File: src/rtl/reg_file_ctrl_pkg.sv
// Shared definitions for the register-file command controller:
// command byte values and the FSM state encoding.
package reg_file_ctrl_pkg;
  localparam logic [7:0] WR_CMD = 8'hAA;
  localparam logic [7:0] RD_CMD = 8'hBB;

  typedef enum logic [2:0] {
    IDLE, WR_ADDR, WR_DATA, RD_ADDR, RD_WAIT, RD_CAP, RD_SEND
  } state_e;
endpackage

File: src/rtl/reg_file_ctrl_if.sv
// Bus bundle between the controller (slave view) and the receiver,
// register file and transmitter around it (master view).
interface reg_file_ctrl_if #(
  parameter int DATA_WIDTH = 8,
  parameter int ADDR_WIDTH = 4
);
  logic [DATA_WIDTH-1:0] RX_P_DATA;
  logic                  RX_D_VLD;
  logic                  WrEn;
  logic                  RdEn;
  logic [ADDR_WIDTH-1:0] Address;
  logic [DATA_WIDTH-1:0] WrData;
  logic [DATA_WIDTH-1:0] RdData;
  logic [DATA_WIDTH-1:0] TX_P_DATA;
  logic                  TX_D_VLD;
  logic                  TX_READY;
  logic                  FRAME_ERR;

  modport slave (
    input  RX_P_DATA, RX_D_VLD, RdData, TX_READY,
    output WrEn, RdEn, Address, WrData, TX_P_DATA, TX_D_VLD, FRAME_ERR
  );
  modport master (
    output RX_P_DATA, RX_D_VLD, RdData, TX_READY,
    input  WrEn, RdEn, Address, WrData, TX_P_DATA, TX_D_VLD, FRAME_ERR
  );
endinterface

File: src/rtl/reg_file_ctrl_frame_timer.sv
// Inter-byte idle counter; expired is asserted combinationally during the
// TIMEOUT-th consecutive enabled cycle without a clear. TIMEOUT=0 disables it.
module frame_timer #(
  parameter int TIMEOUT = 255
) (
  input  logic clk,
  input  logic rst_n,
  input  logic clear,
  input  logic enable,
  output logic expired
);
  generate
    if (TIMEOUT == 0) begin : g_off
      logic unused_in;
      assign unused_in = ^{clk, rst_n, clear, enable};
      assign expired   = 1'b0;
    end else begin : g_on
      localparam int CW = $clog2(TIMEOUT + 1);
      logic [CW-1:0] cnt_q, cnt_d;

      assign expired = enable && !clear && (cnt_q == CW'(TIMEOUT - 1));

      always_comb begin
        cnt_d = cnt_q;
        if (clear || !enable) cnt_d = '0;
        else if (!expired)    cnt_d = cnt_q + CW'(1);
      end

      always_ff @(posedge clk or negedge rst_n) begin
        if (!rst_n) cnt_q <= '0;
        else        cnt_q <= cnt_d;
      end
    end
  endgenerate
endmodule

File: src/rtl/reg_file_ctrl.sv
// Parses AA/BB command frames from the receiver into single-cycle register
// file strobes and forwards read results to the transmitter.
module reg_file_ctrl
  import reg_file_ctrl_pkg::*;
#(
  parameter int DATA_WIDTH = 8,
  parameter int ADDR_WIDTH = 4,
  parameter int TIMEOUT    = 255
) (
  input logic           CLK,
  input logic           RST,
  reg_file_ctrl_if.slave bus
);
  state_e                state_q, state_d;
  logic                  wr_en_q, wr_en_d, rd_en_q, rd_en_d;
  logic [ADDR_WIDTH-1:0] address_q, address_d;
  logic [DATA_WIDTH-1:0] wr_data_q, wr_data_d, tx_data_q, tx_data_d;
  logic                  tx_vld_q, tx_vld_d, frame_err_q, frame_err_d;
  logic                  tmr_active, tmr_expired, addr_bad;

  // Every entry into a timed state coincides with a received byte, so the
  // byte strobe alone provides the clear-on-entry.
  assign tmr_active = state_q inside {WR_ADDR, WR_DATA, RD_ADDR};

  frame_timer #(.TIMEOUT(TIMEOUT)) u_timer (
    .clk     (CLK),
    .rst_n   (RST),
    .clear   (bus.RX_D_VLD),
    .enable  (tmr_active),
    .expired (tmr_expired)
  );

  assign addr_bad = (bus.RX_P_DATA >> ADDR_WIDTH) != '0;

  always_comb begin
    state_d     = state_q;
    wr_en_d     = 1'b0;
    rd_en_d     = 1'b0;
    address_d   = address_q;
    wr_data_d   = wr_data_q;
    tx_data_d   = tx_data_q;
    tx_vld_d    = tx_vld_q;
    frame_err_d = 1'b0;
    case (state_q)
      IDLE: if (bus.RX_D_VLD) begin
        if (bus.RX_P_DATA == DATA_WIDTH'(WR_CMD))      state_d = WR_ADDR;
        else if (bus.RX_P_DATA == DATA_WIDTH'(RD_CMD)) state_d = RD_ADDR;
        else                                           frame_err_d = 1'b1;
      end
      WR_ADDR, RD_ADDR: begin
        if (bus.RX_D_VLD) begin
          address_d = bus.RX_P_DATA[ADDR_WIDTH-1:0];
          if (addr_bad) begin
            frame_err_d = 1'b1;
            state_d     = IDLE;
          end else if (state_q == WR_ADDR) begin
            state_d = WR_DATA;
          end else begin
            rd_en_d = 1'b1;
            state_d = RD_WAIT;
          end
        end else if (tmr_expired) begin
          frame_err_d = 1'b1;
          state_d     = IDLE;
        end
      end
      WR_DATA: begin
        if (bus.RX_D_VLD) begin
          wr_data_d = bus.RX_P_DATA;
          wr_en_d   = 1'b1;
          state_d   = IDLE;
        end else if (tmr_expired) begin
          frame_err_d = 1'b1;
          state_d     = IDLE;
        end
      end
      // Bytes arriving while a read is in flight are dropped and flagged.
      RD_WAIT: begin
        frame_err_d = bus.RX_D_VLD;
        state_d     = RD_CAP;
      end
      RD_CAP: begin
        frame_err_d = bus.RX_D_VLD;
        tx_data_d   = bus.RdData;
        tx_vld_d    = 1'b1;
        state_d     = RD_SEND;
      end
      RD_SEND: begin
        frame_err_d = bus.RX_D_VLD;
        if (bus.TX_READY) begin
          tx_vld_d = 1'b0;
          state_d  = IDLE;
        end
      end
      default: state_d = IDLE;
    endcase
  end

  always_ff @(posedge CLK or negedge RST) begin
    if (!RST) begin
      state_q     <= IDLE;
      wr_en_q     <= 1'b0;
      rd_en_q     <= 1'b0;
      address_q   <= '0;
      wr_data_q   <= '0;
      tx_data_q   <= '0;
      tx_vld_q    <= 1'b0;
      frame_err_q <= 1'b0;
    end else begin
      state_q     <= state_d;
      wr_en_q     <= wr_en_d;
      rd_en_q     <= rd_en_d;
      address_q   <= address_d;
      wr_data_q   <= wr_data_d;
      tx_data_q   <= tx_data_d;
      tx_vld_q    <= tx_vld_d;
      frame_err_q <= frame_err_d;
    end
  end

  assign bus.WrEn      = wr_en_q;
  assign bus.RdEn      = rd_en_q;
  assign bus.Address   = address_q;
  assign bus.WrData    = wr_data_q;
  assign bus.TX_P_DATA = tx_data_q;
  assign bus.TX_D_VLD  = tx_vld_q;
  assign bus.FRAME_ERR = frame_err_q;
endmodule
File: src/flat_wrapper.sv
// flat-port wrapper written by rule: the top's interface ports become plain ports
module reg_file_ctrl_flat import reg_file_ctrl_pkg::*;
#(
  parameter int DATA_WIDTH = 8,
  parameter int ADDR_WIDTH = 4,
  parameter int TIMEOUT    = 255
)
  (CLK, RST, bus_RX_P_DATA, bus_RX_D_VLD, bus_RdData, bus_TX_READY, bus_WrEn, bus_RdEn, bus_Address, bus_WrData, bus_TX_P_DATA, bus_TX_D_VLD, bus_FRAME_ERR);
  reg_file_ctrl_if #(.DATA_WIDTH(DATA_WIDTH), .ADDR_WIDTH(ADDR_WIDTH)) bus_i ();
  input logic CLK;
  input logic RST;
  input wire logic [$bits(bus_i.RX_P_DATA)-1:0] bus_RX_P_DATA;
  input wire logic [$bits(bus_i.RX_D_VLD)-1:0] bus_RX_D_VLD;
  input wire logic [$bits(bus_i.RdData)-1:0] bus_RdData;
  input wire logic [$bits(bus_i.TX_READY)-1:0] bus_TX_READY;
  output wire logic [$bits(bus_i.WrEn)-1:0] bus_WrEn;
  output wire logic [$bits(bus_i.RdEn)-1:0] bus_RdEn;
  output wire logic [$bits(bus_i.Address)-1:0] bus_Address;
  output wire logic [$bits(bus_i.WrData)-1:0] bus_WrData;
  output wire logic [$bits(bus_i.TX_P_DATA)-1:0] bus_TX_P_DATA;
  output wire logic [$bits(bus_i.TX_D_VLD)-1:0] bus_TX_D_VLD;
  output wire logic [$bits(bus_i.FRAME_ERR)-1:0] bus_FRAME_ERR;
  assign bus_i.RX_P_DATA = bus_RX_P_DATA;
  assign bus_i.RX_D_VLD = bus_RX_D_VLD;
  assign bus_i.RdData = bus_RdData;
  assign bus_i.TX_READY = bus_TX_READY;
  assign bus_WrEn = bus_i.WrEn;
  assign bus_RdEn = bus_i.RdEn;
  assign bus_Address = bus_i.Address;
  assign bus_WrData = bus_i.WrData;
  assign bus_TX_P_DATA = bus_i.TX_P_DATA;
  assign bus_TX_D_VLD = bus_i.TX_D_VLD;
  assign bus_FRAME_ERR = bus_i.FRAME_ERR;
  reg_file_ctrl #(.DATA_WIDTH(DATA_WIDTH), .ADDR_WIDTH(ADDR_WIDTH), .TIMEOUT(TIMEOUT)) u_core (.CLK(CLK), .RST(RST), .bus(bus_i));
endmodule
File: config.mk
export PLATFORM = ihp-sg13g2
export DESIGN_NAME = reg_file_ctrl_flat
export DESIGN_NICKNAME = d
export VERILOG_FILES = /design/src/rtl/reg_file_ctrl_pkg.sv /design/src/rtl/reg_file_ctrl_if.sv /design/src/rtl/reg_file_ctrl_frame_timer.sv /design/src/rtl/reg_file_ctrl.sv /design/src/flat_wrapper.sv
export SDC_FILE = /design/constraint.sdc
export NUM_CORES = 1
export LEC_CHECK = 0
export BUFFER_PORTS_ARGS = -buffer_cell sg13g2_buf_2
export CORE_UTILIZATION = 48
export DETAILED_ROUTE_END_ITERATION = 12
export GPL_TIMING_DRIVEN = 0
export PLACE_DENSITY_LB_ADDON = 0.3
export REMOVE_ABC_BUFFERS = 1
export SYNTH_ARGS = -nofsm -noshare
export SYNTH_HDL_FRONTEND = slang
export SYNTH_SLANG_ARGS = --single-unit
export TNS_END_PERCENT = 10
File: constraint.sdc
create_clock -name CLK -period 0.9 [get_ports CLK]
set_input_delay 0.09 -clock CLK [delete_from_list [all_inputs] [get_ports CLK]]
set_output_delay 0.09 -clock CLK [all_outputs]
set_load 0.03 [all_outputs]
=== Word level (Yosys, flattened, before mapping) ===
Cells that the tools add are included.

* Add/subtract/negate cells: 1
* $mul: 0
* Div/mod/pow operators: 0
* $lt $le $gt $ge: 0
* Equal/unequal tests: 13
* Shift-type cells: 0
* Mux-type cells: 28
* Bitwise logic cells: 0
* Reductions and logical operators: 15

{| class="wikitable"
|+ Operators with widths
! cell !! count
|-
| $mux W3 || 9
|-
| $eq A8 B8 Y1 const B || 3
|-
| $pmux W3 S6 || 1
|-
| $mux W8 || 2
|-
| $mux W1 || 14
|-
| $eq A3 B3 Y1 const B || 3
|-
| $add A8 B1 Y8 const B || 1
|-
| $reduce_bool A8 Y1 || 1
|-
| $eq A3 B2 Y1 const B || 2
|-
| $reduce_and A2 Y1 || 3
|-
| $ne A2 B2 Y1 const B || 2
|-
| $pmux W1 S4 || 1
|-
| $eq A3 B1 Y1 const B || 1
|-
| $logic_not A3 Y1 || 1
|-
| $ne A3 B1 Y1 const B || 1
|-
| $reduce_and A3 Y1 || 1
|-
| $reduce_bool A3 Y1 || 1
|-
| $reduce_or A3 Y1 || 1
|-
| $logic_and A1 B1 Y1 || 2
|-
| $logic_not A1 Y1 || 2
|-
| $ne A2 B1 Y1 const B || 1
|-
| $pmux W1 S2 || 1
|-
| $reduce_bool A2 Y1 || 1
|-
| $reduce_or A2 Y1 || 1
|-
| $logic_or A1 B1 Y1 || 1
|}

* Flip-flop bits (word level): 35
* Latch bits: 0
* RAM bits: 0
* ROM bits: 0
* Input bits: 20
* Output and inout port bits: 24
* Word-level logic and storage cells: 66
* Memories: 0

=== Depth between registers and ports, before layout ===
Gate-level depths: netlist of the first run.

* Depth in word-level cells: 7
* Mapped depth: 6
* Mapped depth without buffers: 5

=== Cells and area by module ===
From an unflattened synthesis of the first run, not the netlist that was laid out.

* Cells, all modules: 135
* Area, all modules: 2881.2 um^2

{| class="wikitable"
|+ Modules (own cells, without submodules)
! module !! instances !! cells an instance !! area an instance (um^2) !! seq. area each (um^2)
|-
| reg_file_ctrl || 1 || 96 || 2166.3 || 1322.7
|-
| frame_timer || 1 || 39 || 714.9 || 391.9
|}

=== Least setup slack after synthesis of the first run ===
No wires, ideal clock.

* Path kind: register to register
* Start: register u_core.state_q[2]
* End: register u_core.tx_data_q[0] (netlist: u_core.bus.TX_P_DATA[0])
* Setup time: 0.122 ns
* Arrival time: 0.722 ns
* Required time: 0.778 ns
* Slack: 0.056 ns
* Cell stages (with the launch flop): 5
* Buffers on the path: 1
* Period minus slack after synthesis: 0.844 ns
* Cell sequence: dfrbpq_1 > buf_8 > nand2_1 > nor2_2 > mux2_1

* Word-level cells in the longest chain between the ends: 1

{| class="wikitable"
|+ Ends and longest elaborated chain
! what !! line !! RTL
|-
| start: declaration || reg_file_ctrl.sv:14 || <nowiki>state_e state_q, state_d;</nowiki>
|-
| start signal: assignment || reg_file_ctrl.sv:110 || <nowiki>state_q <= state_d;</nowiki>
|-
| $eq A3 B3 Y1 || reg_file_ctrl.sv:44 || <nowiki>case (state_q)</nowiki>
|-
| end signal: assignment || reg_file_ctrl.sv:115 || <nowiki>tx_data_q <= tx_data_d;</nowiki>
|-
| end: declaration || reg_file_ctrl.sv:17 || <nowiki>logic [DATA_WIDTH-1:0] wr_data_q, wr_data_d, tx_data_q, tx_data_d;</nowiki>
|}

Every way passes these cells.
A chain may end at the register's enable or synchronous reset.

=== Final worst setup path of the first run ===
* Start: register u_core.state_q[0]
* End: register u_core.state_q[1]

* Word-level cells in the longest chain between the ends: 7
* Elaborated cells between the ends (all ways): 21
* Classes of those cells: eq/ne (9); mux (6); reduce/logical (6)

{| class="wikitable"
|+ Ends and longest elaborated chain
! what !! line !! RTL
|-
| $eq A3 B1 Y1 / $eq A3 B2 Y1 (equally long branches) || reg_file_ctrl.sv:23, reg_file_ctrl.sv:44, reg_file_ctrl.sv:56 ||
|-
| $reduce_bool A3 Y1 || reg_file_ctrl.sv:23 || <nowiki>assign tmr_active = state_q inside {WR_ADDR, WR_DATA, RD_ADDR};</nowiki>
|-
| $logic_and A1 B1 Y1 (2 in a row) || reg_file_ctrl_frame_timer.sv:21 || <nowiki>assign expired = enable && !clear && (cnt_q == CW'(TIMEOUT - 1));</nowiki>
|-
| $mux W3 || - ||
|-
| $mux W3 (on tied branches) || - ||
|-
| $pmux W3 S6 || reg_file_ctrl.sv:44 ||
|}

Several ways; a longest one is shown, not always the timed one.

==> results of run 1 <==
[Yosys cell counts (2+ instances only)]
cell / number
dfrbpq_1: 35
mux2_1: 20
nor2_1: 14
nand2_1: 8
nand3_1: 5
xor2_1: 5
inv_1: 4
o21ai_1: 4
nand3b_1: 3
nand4_1: 3
xnor2_1: 3
a221oi_1: 2
a22oi_1: 2
and2_1: 2
buf_2: 2
buf_4: 2
buf_8: 2
nand2_2: 2
nor2_2: 2
nor2b_1: 2
nor2b_2: 2
[registers in the layout (all words and copies together), names as in the netlist]
register	count
u_core.bus.FRAME_ERR	1
u_core.bus.WrData	8
u_core.state_q	3
u_core.bus.TX_P_DATA	8
u_core.bus.TX_D_VLD	1
u_core.bus.WrEn	1
u_core.bus.Address	4
u_core.bus.RdEn	1
u_core.u_timer.g_on.cnt_q	8
[worst paths after layout]
path                            cells past startpoint  slack [ps]                         start                            to
worst min register to register                      1         300  u_core.u_timer.g_on.cnt_q[0]  u_core.u_timer.g_on.cnt_q[0]
max in group asynchronous                           3         400                           RST               u_core.bus.RdEn
min in group asynchronous                           2         200                           RST             u_core.state_q[2]
worst max register to register                      6        -110             u_core.state_q[0]             u_core.state_q[1]
worst max-delay path                                6        -110             u_core.state_q[0]             u_core.state_q[1]
worst min-delay path                                2          60                 bus_RdData[1]       u_core.bus.TX_P_DATA[1]
[power groups by stage]
| stage | registers (uW) | clock network (uW) | logic (uW) |
|---|---|---|---|
| floorplan | 3350 | 0 | 568 |
| global placement | 3000 | 0 | 1380 |
| detailed placement | 2970 | 0 | 1530 |
| CTS | 2960 | 772 | 1640 |
| global route | 3010 | 839 | 1840 |
| finish | 2970 | 753 | 1720 |
[metal layers]
layer / track usage [%] / vias to the layer above / part of all wire [%]
Metal2: 17.3 / 574 / 58
Metal1: - / 648 / -
Metal4: 0 / 0 / 2.2
Metal3: 9.17 / 27 / 40
Metal5: 0 / - / 0
[through the flow]
step	hold WS (ps)	std cells
finish	63.0	213
detailed placement	284	186
floorplan	186	130
global route	42.6	213
CTS	52.8	204
global placement	280	173
[layout by cell type (no fill, tap or decap), types with 2 or more instances in the layout]
cell type / netlist / final
buf_2: 2 / 45
dfrbpq_1: 35 / 29
mux2_1: 20 / 20
buf_1: 0 / 17
buf_4: 2 / 14
nor2_1: 14 / 11
inv_1: 4 / 9
nand2_1: 8 / 8
dfrbpq_2: 0 / 6
nand3_1: 5 / 5
nor2_2: 2 / 5
xor2_1: 5 / 5
o21ai_1: 4 / 4
nand3b_1: 3 / 3
nand4_1: 3 / 3
xnor2_1: 3 / 3
nand2_2: 2 / 2
nor2b_2: 2 / 2
and2_1: 2 / 2
nor2b_1: 2 / 2
a22oi_1: 2 / 2
a221oi_1: 2 / 2
buf_8: 2 / 2
[cell type report]
class                   instances  area, um2  share of cell area [%]
clock buffers                   9        131                    3.56
repair buffers                 69        651                    17.7
flip-flops and latches         35       1730                    47.0
inverters                       4       21.8                   0.593
multi-input cells              91       1120                    30.4
clock inverters                 5       27.2                   0.741
[logic make-up (layout without fill, tap and decap cells)]
kind of cell              Yosys count  after routing  synth area share [%]
xor gates and xnor gates            8              8                  3.96
DFF                                35             35                  58.4
muxes                              21             21                  13.0
AOI/OAI and AO/OA                  11             11                  4.20
and+or+nand+nor                    51             51                  16.4
buffers and inverters              10             87                  3.96
[worst reg2reg max path, stage by stage, from the launching register on]
cell,delay [ps]
dfrbpq_2,200
buf_8,80
or2_2,160
nor2_2,80
a221oi_1,120
and2_1,110
a221oi_1,110
[timing repair]
action / CTS / global route
resized for setup: 14 / 9
pin swaps: 4 / 9
hold buffers: 0 / 0
setup endpoints to repair: 32 / 26
setup buffers: 4 / 9
==> results.json, run 1 <==
{
  "taps": 0,
  "max_stage_delay_ps": 200,
  "swShare_pct": 27.1,
  "initial_core_util_pct": 49.9,
  "synth_cells": 136,
  "avgSynthCellArea_um2": 21.6,
  "status": "finished with violations",
  "antenna_cells": 0,
  "p_leak_uw": 0.163,
  "ys.flop_type": "dfrbpq_1",
  "drive_above_1_share_pct": 38.0,
  "cts_buffers": 9,
  "netlist_area_mm2": 0.00293,
  "min_path_type": "in -> reg",
  "clk_pin_slew_ps": 40,
  "worstPathCellList": "buf_8 -> or2_2 -> nor2_2 -> a221oi_1 -> and2_1 -> a221oi_1",
  "path_buf_inv": 1,
  "finClkSkew_ps": 5.59,
  "final.min_clock_period_ps": 1010,
  "total_power_uw": 5430,
  "finalCritPeriodShare_pct": 112,
  "hold_viol": 0,
  "die_w_um": 113,
  "drt_iter0_markers": 114,
  "ys_ff_latch": 35,
  "clk_latency_ps": 220,
  "critPathArrivalTime_ps": 1070,
  "synth_top_area_cell": "dfrbpq_1",
  "io_buffer_count": 43,
  "grt_antenna_before_repair": 0,
  "die_h_um": 113,
  "worst_pin_slew_ps": 231,
  "grt_max_degree": 9,
  "clock_sinks": 35,
  "seq_area_frac_synth_pct": 58.4,
  "crit_family": "simple AND/OR/NAND/NOR gates",
  "comb_power_share_pct": 31.6,
  "crit_top_cell": "a221oi_1",
  "dpl_cell_area_mm2": 0.00332,
  "dp_worst_setup_slack_ps": -216,
  "worst_slack_ps": -107,
  "drt-metal2-wl_um": 3260,
  "path_max_fanout": 6,
  "drv_cap": 0,
  "dp_hpwl_um": 4070,
  "tns_ps": -328,
  "cts.path.max_buffers": 2,
  "worstSetupStartpointType": "flip-flop",
  "drv_fanout": 0,
  "gp_congestion": 0.487,
  "dr.pass1.iters": 4,
  "internal_power_uw": 3960,
  "ant_nets": 0,
  "grt_pass1_vias": 1278,
  "power.density_mw_per_mm2": 1480,
  "violations": "negative setup slack",
  "drc_errors": 0,
  "finalNetCount": 230,
  "cts_tree": "built",
  "num_rows": 20,
  "totalWireLength_um": 5650,
  "cp_slowest_cell": "dfrbpq_2",
  "dieArea_mm2": 0.0128,
  "relSlewSlack_pct": 90.8,
  "vias": 1249,
  "synth.top_cell.area_share_pct": 58.4,
  "ir_worst_vdd_v": 0.00747,
  "power_frac_seq_pct": 54.6,
  "yosys_warnings": 1,
  "ys_types": 33,
  "num_io_pins": 44,
  "cts_root_buf": "buf_4",
  "grt_pass1_wl_um": 8660,
  "nFillCells": 286,
  "fin_util_pct": 62.5,
  "p_switching_uw": 1470,
  "vias_per_cell": 5.86,
  "end_kind": "flip-flop",
  "metal4_length_um": 124,
  "rsz0062_at_grt": "true",
  "core_area_mm2": 0.00588,
  "final_area_mm2": 0.00367,
  "synth_top_cells_by_area": "dfrbpq_1 58%, mux2_1 12%, nor2_1 3.5%",
  "syn_to_final_growth_pct": 25.2,
  "grtUsageTotal_pct": 6.37,
  "grt_overflow": 0,
  "max_freq_ghz": 0.993,
  "wl_metal3_um": 2270,
  "avgRoutedWirePerCell_um": 26.5,
  "cp.required_ps": 960,
  "setup_viol": 22,
  "slew_violations": 0,
  "cts-htree-levels": 3,
  "worstSetupPathType": "reg -> reg",
  "clkPwrFrac_pct": 13.9
}
Power figures use the tool's default switching activity.
==> inputs of run 2 (changes only) <==
Settings changed: ABC_AREA set to 1, BUFFER_PORTS_ARGS -buffer_cell sg13g2_buf_2 to -buffer_cell sg13g2_buf_4, CORE_UTILIZATION 48 to 47.
==> results.json, run 2 <==
{
  "nFillCells": 269,
  "initial_core_util_pct": 48.7,
  "cts-htree-levels": 3,
  "clkPwrFrac_pct": 12.9,
  "grt_antenna_before_repair": 0,
  "ys_ff_latch": 35,
  "core_area_mm2": 0.00584,
  "drv_cap": 0,
  "syn_to_final_growth_pct": 36.9,
  "mostFrequentLayoutCells": "54 x buf_4, 30 x dfrbpq_1, 20 x inv_1, 18 x nor2_1, 16 x buf_1",
  "num_rows": 20,
  "die_h_um": 113,
  "netlist_area_mm2": 0.00284,
  "grt_max_degree": 9,
  "synth_top_area_cell": "dfrbpq_1",
  "taps": 0,
  "cp_slowest_cell": "dfrbpq_2",
  "antenna_cells": 0,
  "critPathArrivalTime_ps": 1000,
  "drc_errors": 0,
  "worstSetupPathType": "reg -> reg",
  "ys.flop_type": "dfrbpq_1",
  "final_common_cell": "buf_4",
  "grt_pass1_vias": 1392,
  "swShare_pct": 27.2,
  "path_buf_inv": 2,
  "end_kind": "flip-flop",
  "ys_types": 23,
  "drive_above_1_share_pct": 37.7,
  "setup_viol": 0,
  "finClkSkew_ps": 4.32,
  "num_io_pins": 44,
  "min_path_type": "in -> reg",
  "p_leak_uw": 0.152,
  "crit_family": "buffers and inverters",
  "worstSetupStartpointType": "flip-flop",
  "max_freq_ghz": 1.11,
  "clk_latency_ps": 220,
  "worstPathCellList": "buf_4 -> nor4_2 -> buf_4 -> mux2_1",
  "cts.path.max_buffers": 2,
  "grt_pass1_wl_um": 8780,
  "vias": 1322,
  "grtUsageTotal_pct": 6.42,
  "seq_area_frac_synth_pct": 60.3,
  "slew_violations": 0,
  "synth.most_common_cell": "dfrbpq_1",
  "synth_top_cells_by_area": "dfrbpq_1 60%, mux2_1 7.7%, nor2_1 5.4%",
  "avgRoutedWirePerCell_um": 23.2,
  "dp_hpwl_um": 4260,
  "synth.top_cell.area_share_pct": 60.3,
  "cts_root_buf": "buf_4",
  "synth_common_cells": "35 x dfrbpq_1, 21 x nor2_1, 18 x nand2_1",
  "synth_cells": 155,
  "ant_nets": 0,
  "crit_top_cell": "buf_4",
  "clock_sinks": 35,
  "rsz0062_at_grt": "true",
  "path_max_fanout": 8,
  "hold_viol": 0,
  "finalCritPeriodShare_pct": 99.9,
  "internal_power_uw": 4160,
  "avgSynthCellArea_um2": 18.4,
  "cp.required_ps": 1010,
  "drv_fanout": 0,
  "io_buffer_count": 43,
  "clk_pin_slew_ps": 40,
  "relSlewSlack_pct": 88.9,
  "instances_no_fill": 236,
  "final.min_clock_period_ps": 899,
  "fin_util_pct": 66.6,
  "drt_iter0_markers": 88,
  "dr.pass1.iters": 4,
  "ir_worst_vdd_v": 0.00846,
  "gp_congestion": 0.523,
  "power_frac_seq_pct": 54.1,
  "finalNetCount": 253,
  "vias_per_cell": 5.60,
  "die_w_um": 113,
  "p_switching_uw": 1550,
  "yosys_warnings": 1,
  "comb_power_share_pct": 32.9,
  "worst_pin_slew_ps": 277,
  "ff2ff_setup_slack_ps": 1,
  "tns_ps": 0,
  "max_stage_delay_ps": 210,
  "grt_overflow": 0,
  "cts_hold_buf": 0,
  "power.density_mw_per_mm2": 1470,
  "totalWireLength_um": 5470,
  "dieArea_mm2": 0.0127,
  "cts_tree": "built",
  "status": "complete, no violations",
  "dpl.cell_count": 205,
  "cts_buffers": 9
}
-- run 2: cell count changes in the layout (fill, tap and decap cells not counted), moves of 7 or more --
cell / delta
nor2_1: +7
nand2_1: +7
inv_1: +11
a21oi_1: +10
buf_2: -39
buf_4: +40
mux2_1: -8
-- run 2: path summary, 6_finish.rpt --
kind | end | depth (start not counted) | from
setup / recovery | u_core.bus.WrData[6] | 4 | u_core.state_q[2]
hold / removal | u_core.bus.TX_P_DATA[5] | 2 | bus_RdData[5]
setup reg to reg | u_core.bus.WrData[6] | 4 | u_core.state_q[2]
hold reg to reg | u_core.u_timer.g_on.cnt_q[7] | 1 | u_core.u_timer.g_on.cnt_q[7]
max in group asynchronous | u_core.state_q[0] | 4 | RST
min in group asynchronous | u_core.state_q[2] | 2 | RST
-- run 2: layer usage --
layer   track usage (%)  vias up  wire [um]
Metal1                -      698          -
Metal2             16.6      594       2930
Metal3             9.93       30       2380
Metal4                0        0        153
Metal5                0        -          0
-- run 2: through the flow --
step | instance area [um2] | hold slack [ps] | power [uW] | setup slack (ps)
global placement | 3440 | 272 | 4760 | -503
finish | 3890 | 58.9 | 5720 | 1.28
detailed placement | 3500 | 282 | 4840 | -358
floorplan | 2810 | 187 | 4010 | -271
global route | 3890 | 35.9 | 6010 | -72.7
CTS | 3780 | 49.1 | 5680 | -6.83
-- run 2: what timing repair did --
item                       4_1_cts  5_1_grt
resized for setup               15       13
setup buffers                    8        9
setup endpoints to repair       27       24
pin swaps                        2        7
-- run 2: kinds of logic after synthesis --
group / synth area share [%]
AO/OA/AOI/OAI: 5.93
buffers and inverters: 4.59
multiplexers: 7.65
flip-flops: 60.3
AND/OR/NAND/NOR: 21.6
-- run 2: area by class of cell --
cell class                      instances  area (um2)  share of cell area, %
Clock inverter                          5        27.2                  0.699
Multi-Input combinational cell        101        1040                   26.7
Inverter                               17        99.8                   2.56
Clock buffer                            9         131                   3.36
Sequential cell                        35        1720                   44.3
Timing Repair Buffer                   69         871                   22.4
-- run 2: power groups by stage --
stage	Clock [uW]	Combinational [uW]	Sequential, uW
2_1_floorplan	0	538	3480
3_3_place_gp	0	1670	3090
3_5_place_dp	0	1730	3110
4_1_cts	766	1810	3100
5_1_grt	829	2030	3150
6_report	740	1880	3090
==> inputs of run 3 (changes only) <==
Settings changed: CORE_MARGIN set to 22.
==> results.json, run 3 (same netlist as run 2, synthesis figures left out) <==
{
  "instances_no_fill": 233,
  "grt_pass1_wl_um": 9090,
  "dieArea_mm2": 0.0148,
  "gp_congestion": 0.517,
  "critPathArrivalTime_ps": 1060,
  "grt_pass1_vias": 1364,
  "metal4_length_um": 160,
  "vias_per_cell": 5.58,
  "dp_worst_setup_slack_ps": -349,
  "cp.required_ps": 1010,
  "taps": 0,
  "num_rows": 20,
  "worst_r2r_endpoint": "u_core.bus.WrData[5]",
  "clk_latency_ps": 220,
  "antenna_cells": 0,
  "swShare_pct": 27.9,
  "ir_worst_vdd_v": 0.0133,
  "drt_iter0_markers": 52,
  "io_buffer_count": 43,
  "worstPathCellList": "buf_1 -> nor4_2 -> buf_4 -> mux2_1",
  "dpl_cell_area_mm2": 0.00350,
  "ant_nets": 0,
  "final.min_clock_period_ps": 952,
  "drv_fanout": 0,
  "max_freq_ghz": 1.05,
  "worst_slack_ps": -51.7,
  "rsz0062_at_grt": "true",
  "path_max_fanout": 8,
  "totalWireLength_um": 5910,
  "syn_to_final_growth_pct": 35.1,
  "drv_cap": 0,
  "finalNetCount": 250,
  "finClkSkew_ps": 3.36,
  "p_leak_uw": 0.155,
  "status": "finished with violations",
  "power.density_mw_per_mm2": 1500,
  "max_stage_delay_ps": 220,
  "cts_hold_buf": 0,
  "die_h_um": 122,
  "tns_ps": -215,
  "drc_errors": 0,
  "worst_pin_slew_ps": 253,
  "cts.path.max_buffers": 2,
  "min_path_type": "in -> reg",
  "hold_viol": 0,
  "dpl.cell_count": 205,
  "setup_viol": 5,
  "worstSetupPathType": "reg -> reg",
  "cts_root_buf": "buf_4",
  "r2r_cells": 4,
  "worstHoldStart": "bus_RX_P_DATA[1]",
  "drive_above_1_share_pct": 35.6,
  "comb_power_share_pct": 33.1,
  "cts-htree-levels": 3,
  "slew_violations": 0,
  "cts_tree": "built",
  "mostFrequentLayoutCells": "53 x buf_4, 30 x dfrbpq_1, 20 x nor2_1, 18 x inv_1, 17 x buf_1",
  "clock_sinks": 35,
  "total_power_uw": 5750,
  "final_area_mm2": 0.00384,
  "final_common_cell": "buf_4",
  "p_switching_uw": 1610,
  "avgRoutedWirePerCell_um": 25.4,
  "core_area_mm2": 0.00584,
  "cts_buffers": 9,
  "cp_slowest_cell": "dfrbpq_2",
  "dr.pass1.iters": 4,
  "min_to": "u_core.bus.WrData[1]",
  "ff2ff_setup_slack_ps": -50,
  "cp-startpoint": "u_core.state_q[0]",
  "initial_core_util_pct": 48.7,
  "grt_overflow": 0,
  "violations": "negative setup slack",
  "end_kind": "flip-flop",
  "wl_metal3_um": 2590,
  "clk_pin_slew_ps": 40,
  "dp_hpwl_um": 4490,
  "worstSetupStartpointType": "flip-flop",
  "finalCritPeriodShare_pct": 106,
  "worstReg2RegStart": "u_core.state_q[0]",
  "grt_max_degree": 9,
  "internal_power_uw": 4140,
  "die_w_um": 122,
  "num_io_pins": 44,
  "relSlewSlack_pct": 89.9,
  "clkPwrFrac_pct": 13.0,
  "vias": 1300,
  "grtUsageTotal_pct": 5.90,
  "drt-metal2-wl_um": 3160,
  "hold_depth": 3,
  "nFillCells": 273,
  "grt_antenna_before_repair": 0,
  "power_frac_seq_pct": 53.9
}
[run 3: through the flow]
step | hold WS (ps) | util (%)
finish | 47.2 | 65.8
global route | 36.4 | 65.8
CTS | 40.5 | 64.7
detailed placement | 277 | 59.9
global placement | 274 | 58.8
floorplan | 187 | -
[run 3: worst max-delay path by stage]
stage	endpoint	depth (start not counted)	slack (ps)
finish	u_core.bus.WrData[5]	4	-50
floorplan	u_core.bus.TX_P_DATA[0]	3	-270
global route	u_core.bus.WrData[4]	4	-100
global placement	u_core.bus.TX_P_DATA[0]	3	-510
CTS	u_core.u_timer.g_on.cnt_q[7]	8	-10
detailed placement	u_core.state_q[1]	6	-350
[run 3: what timing repair did]
item | 4_1_cts | 5_1_grt
setup endpoints to repair | 26 | 12
setup buffers | 8 | 6
pin swaps | 6 | 2
cloned | 0 | 0
resized for setup | 16 | 6
[run 3: final cells by class]
cell class,count,area [um2],share of cell area [%]
Inverter,17,103,2.69
Clock inverter,5,27.2,0.708
Sequential cell,35,1720,44.8
Multi-Input combinational cell,101,1020,26.6
Timing Repair Buffer,66,836,21.8
Clock buffer,9,131,3.40
[run 3: worst max-delay path: cells and delay by family (launching register included)]
family,cells,cell delay (ps)
flops,1,220
simple gates,1,180
mux,1,160
buf+inv,2,270
[run 3: routing by layer]
layer	global-route usage [%]	share of wire [%]
Metal2	15.6	53
Metal3	8.91	44
Metal4	0	2.7
Metal5	0	0
[run 3: power groups by stage]
stage	clock (uW)	combinational, uW	sequential [uW]
2_1_floorplan	0	538	3480
3_3_place_gp	0	1680	3090
3_5_place_dp	0	1750	3110
4_1_cts	767	1850	3110
5_1_grt	837	2050	3140
6_report	748	1900	3100
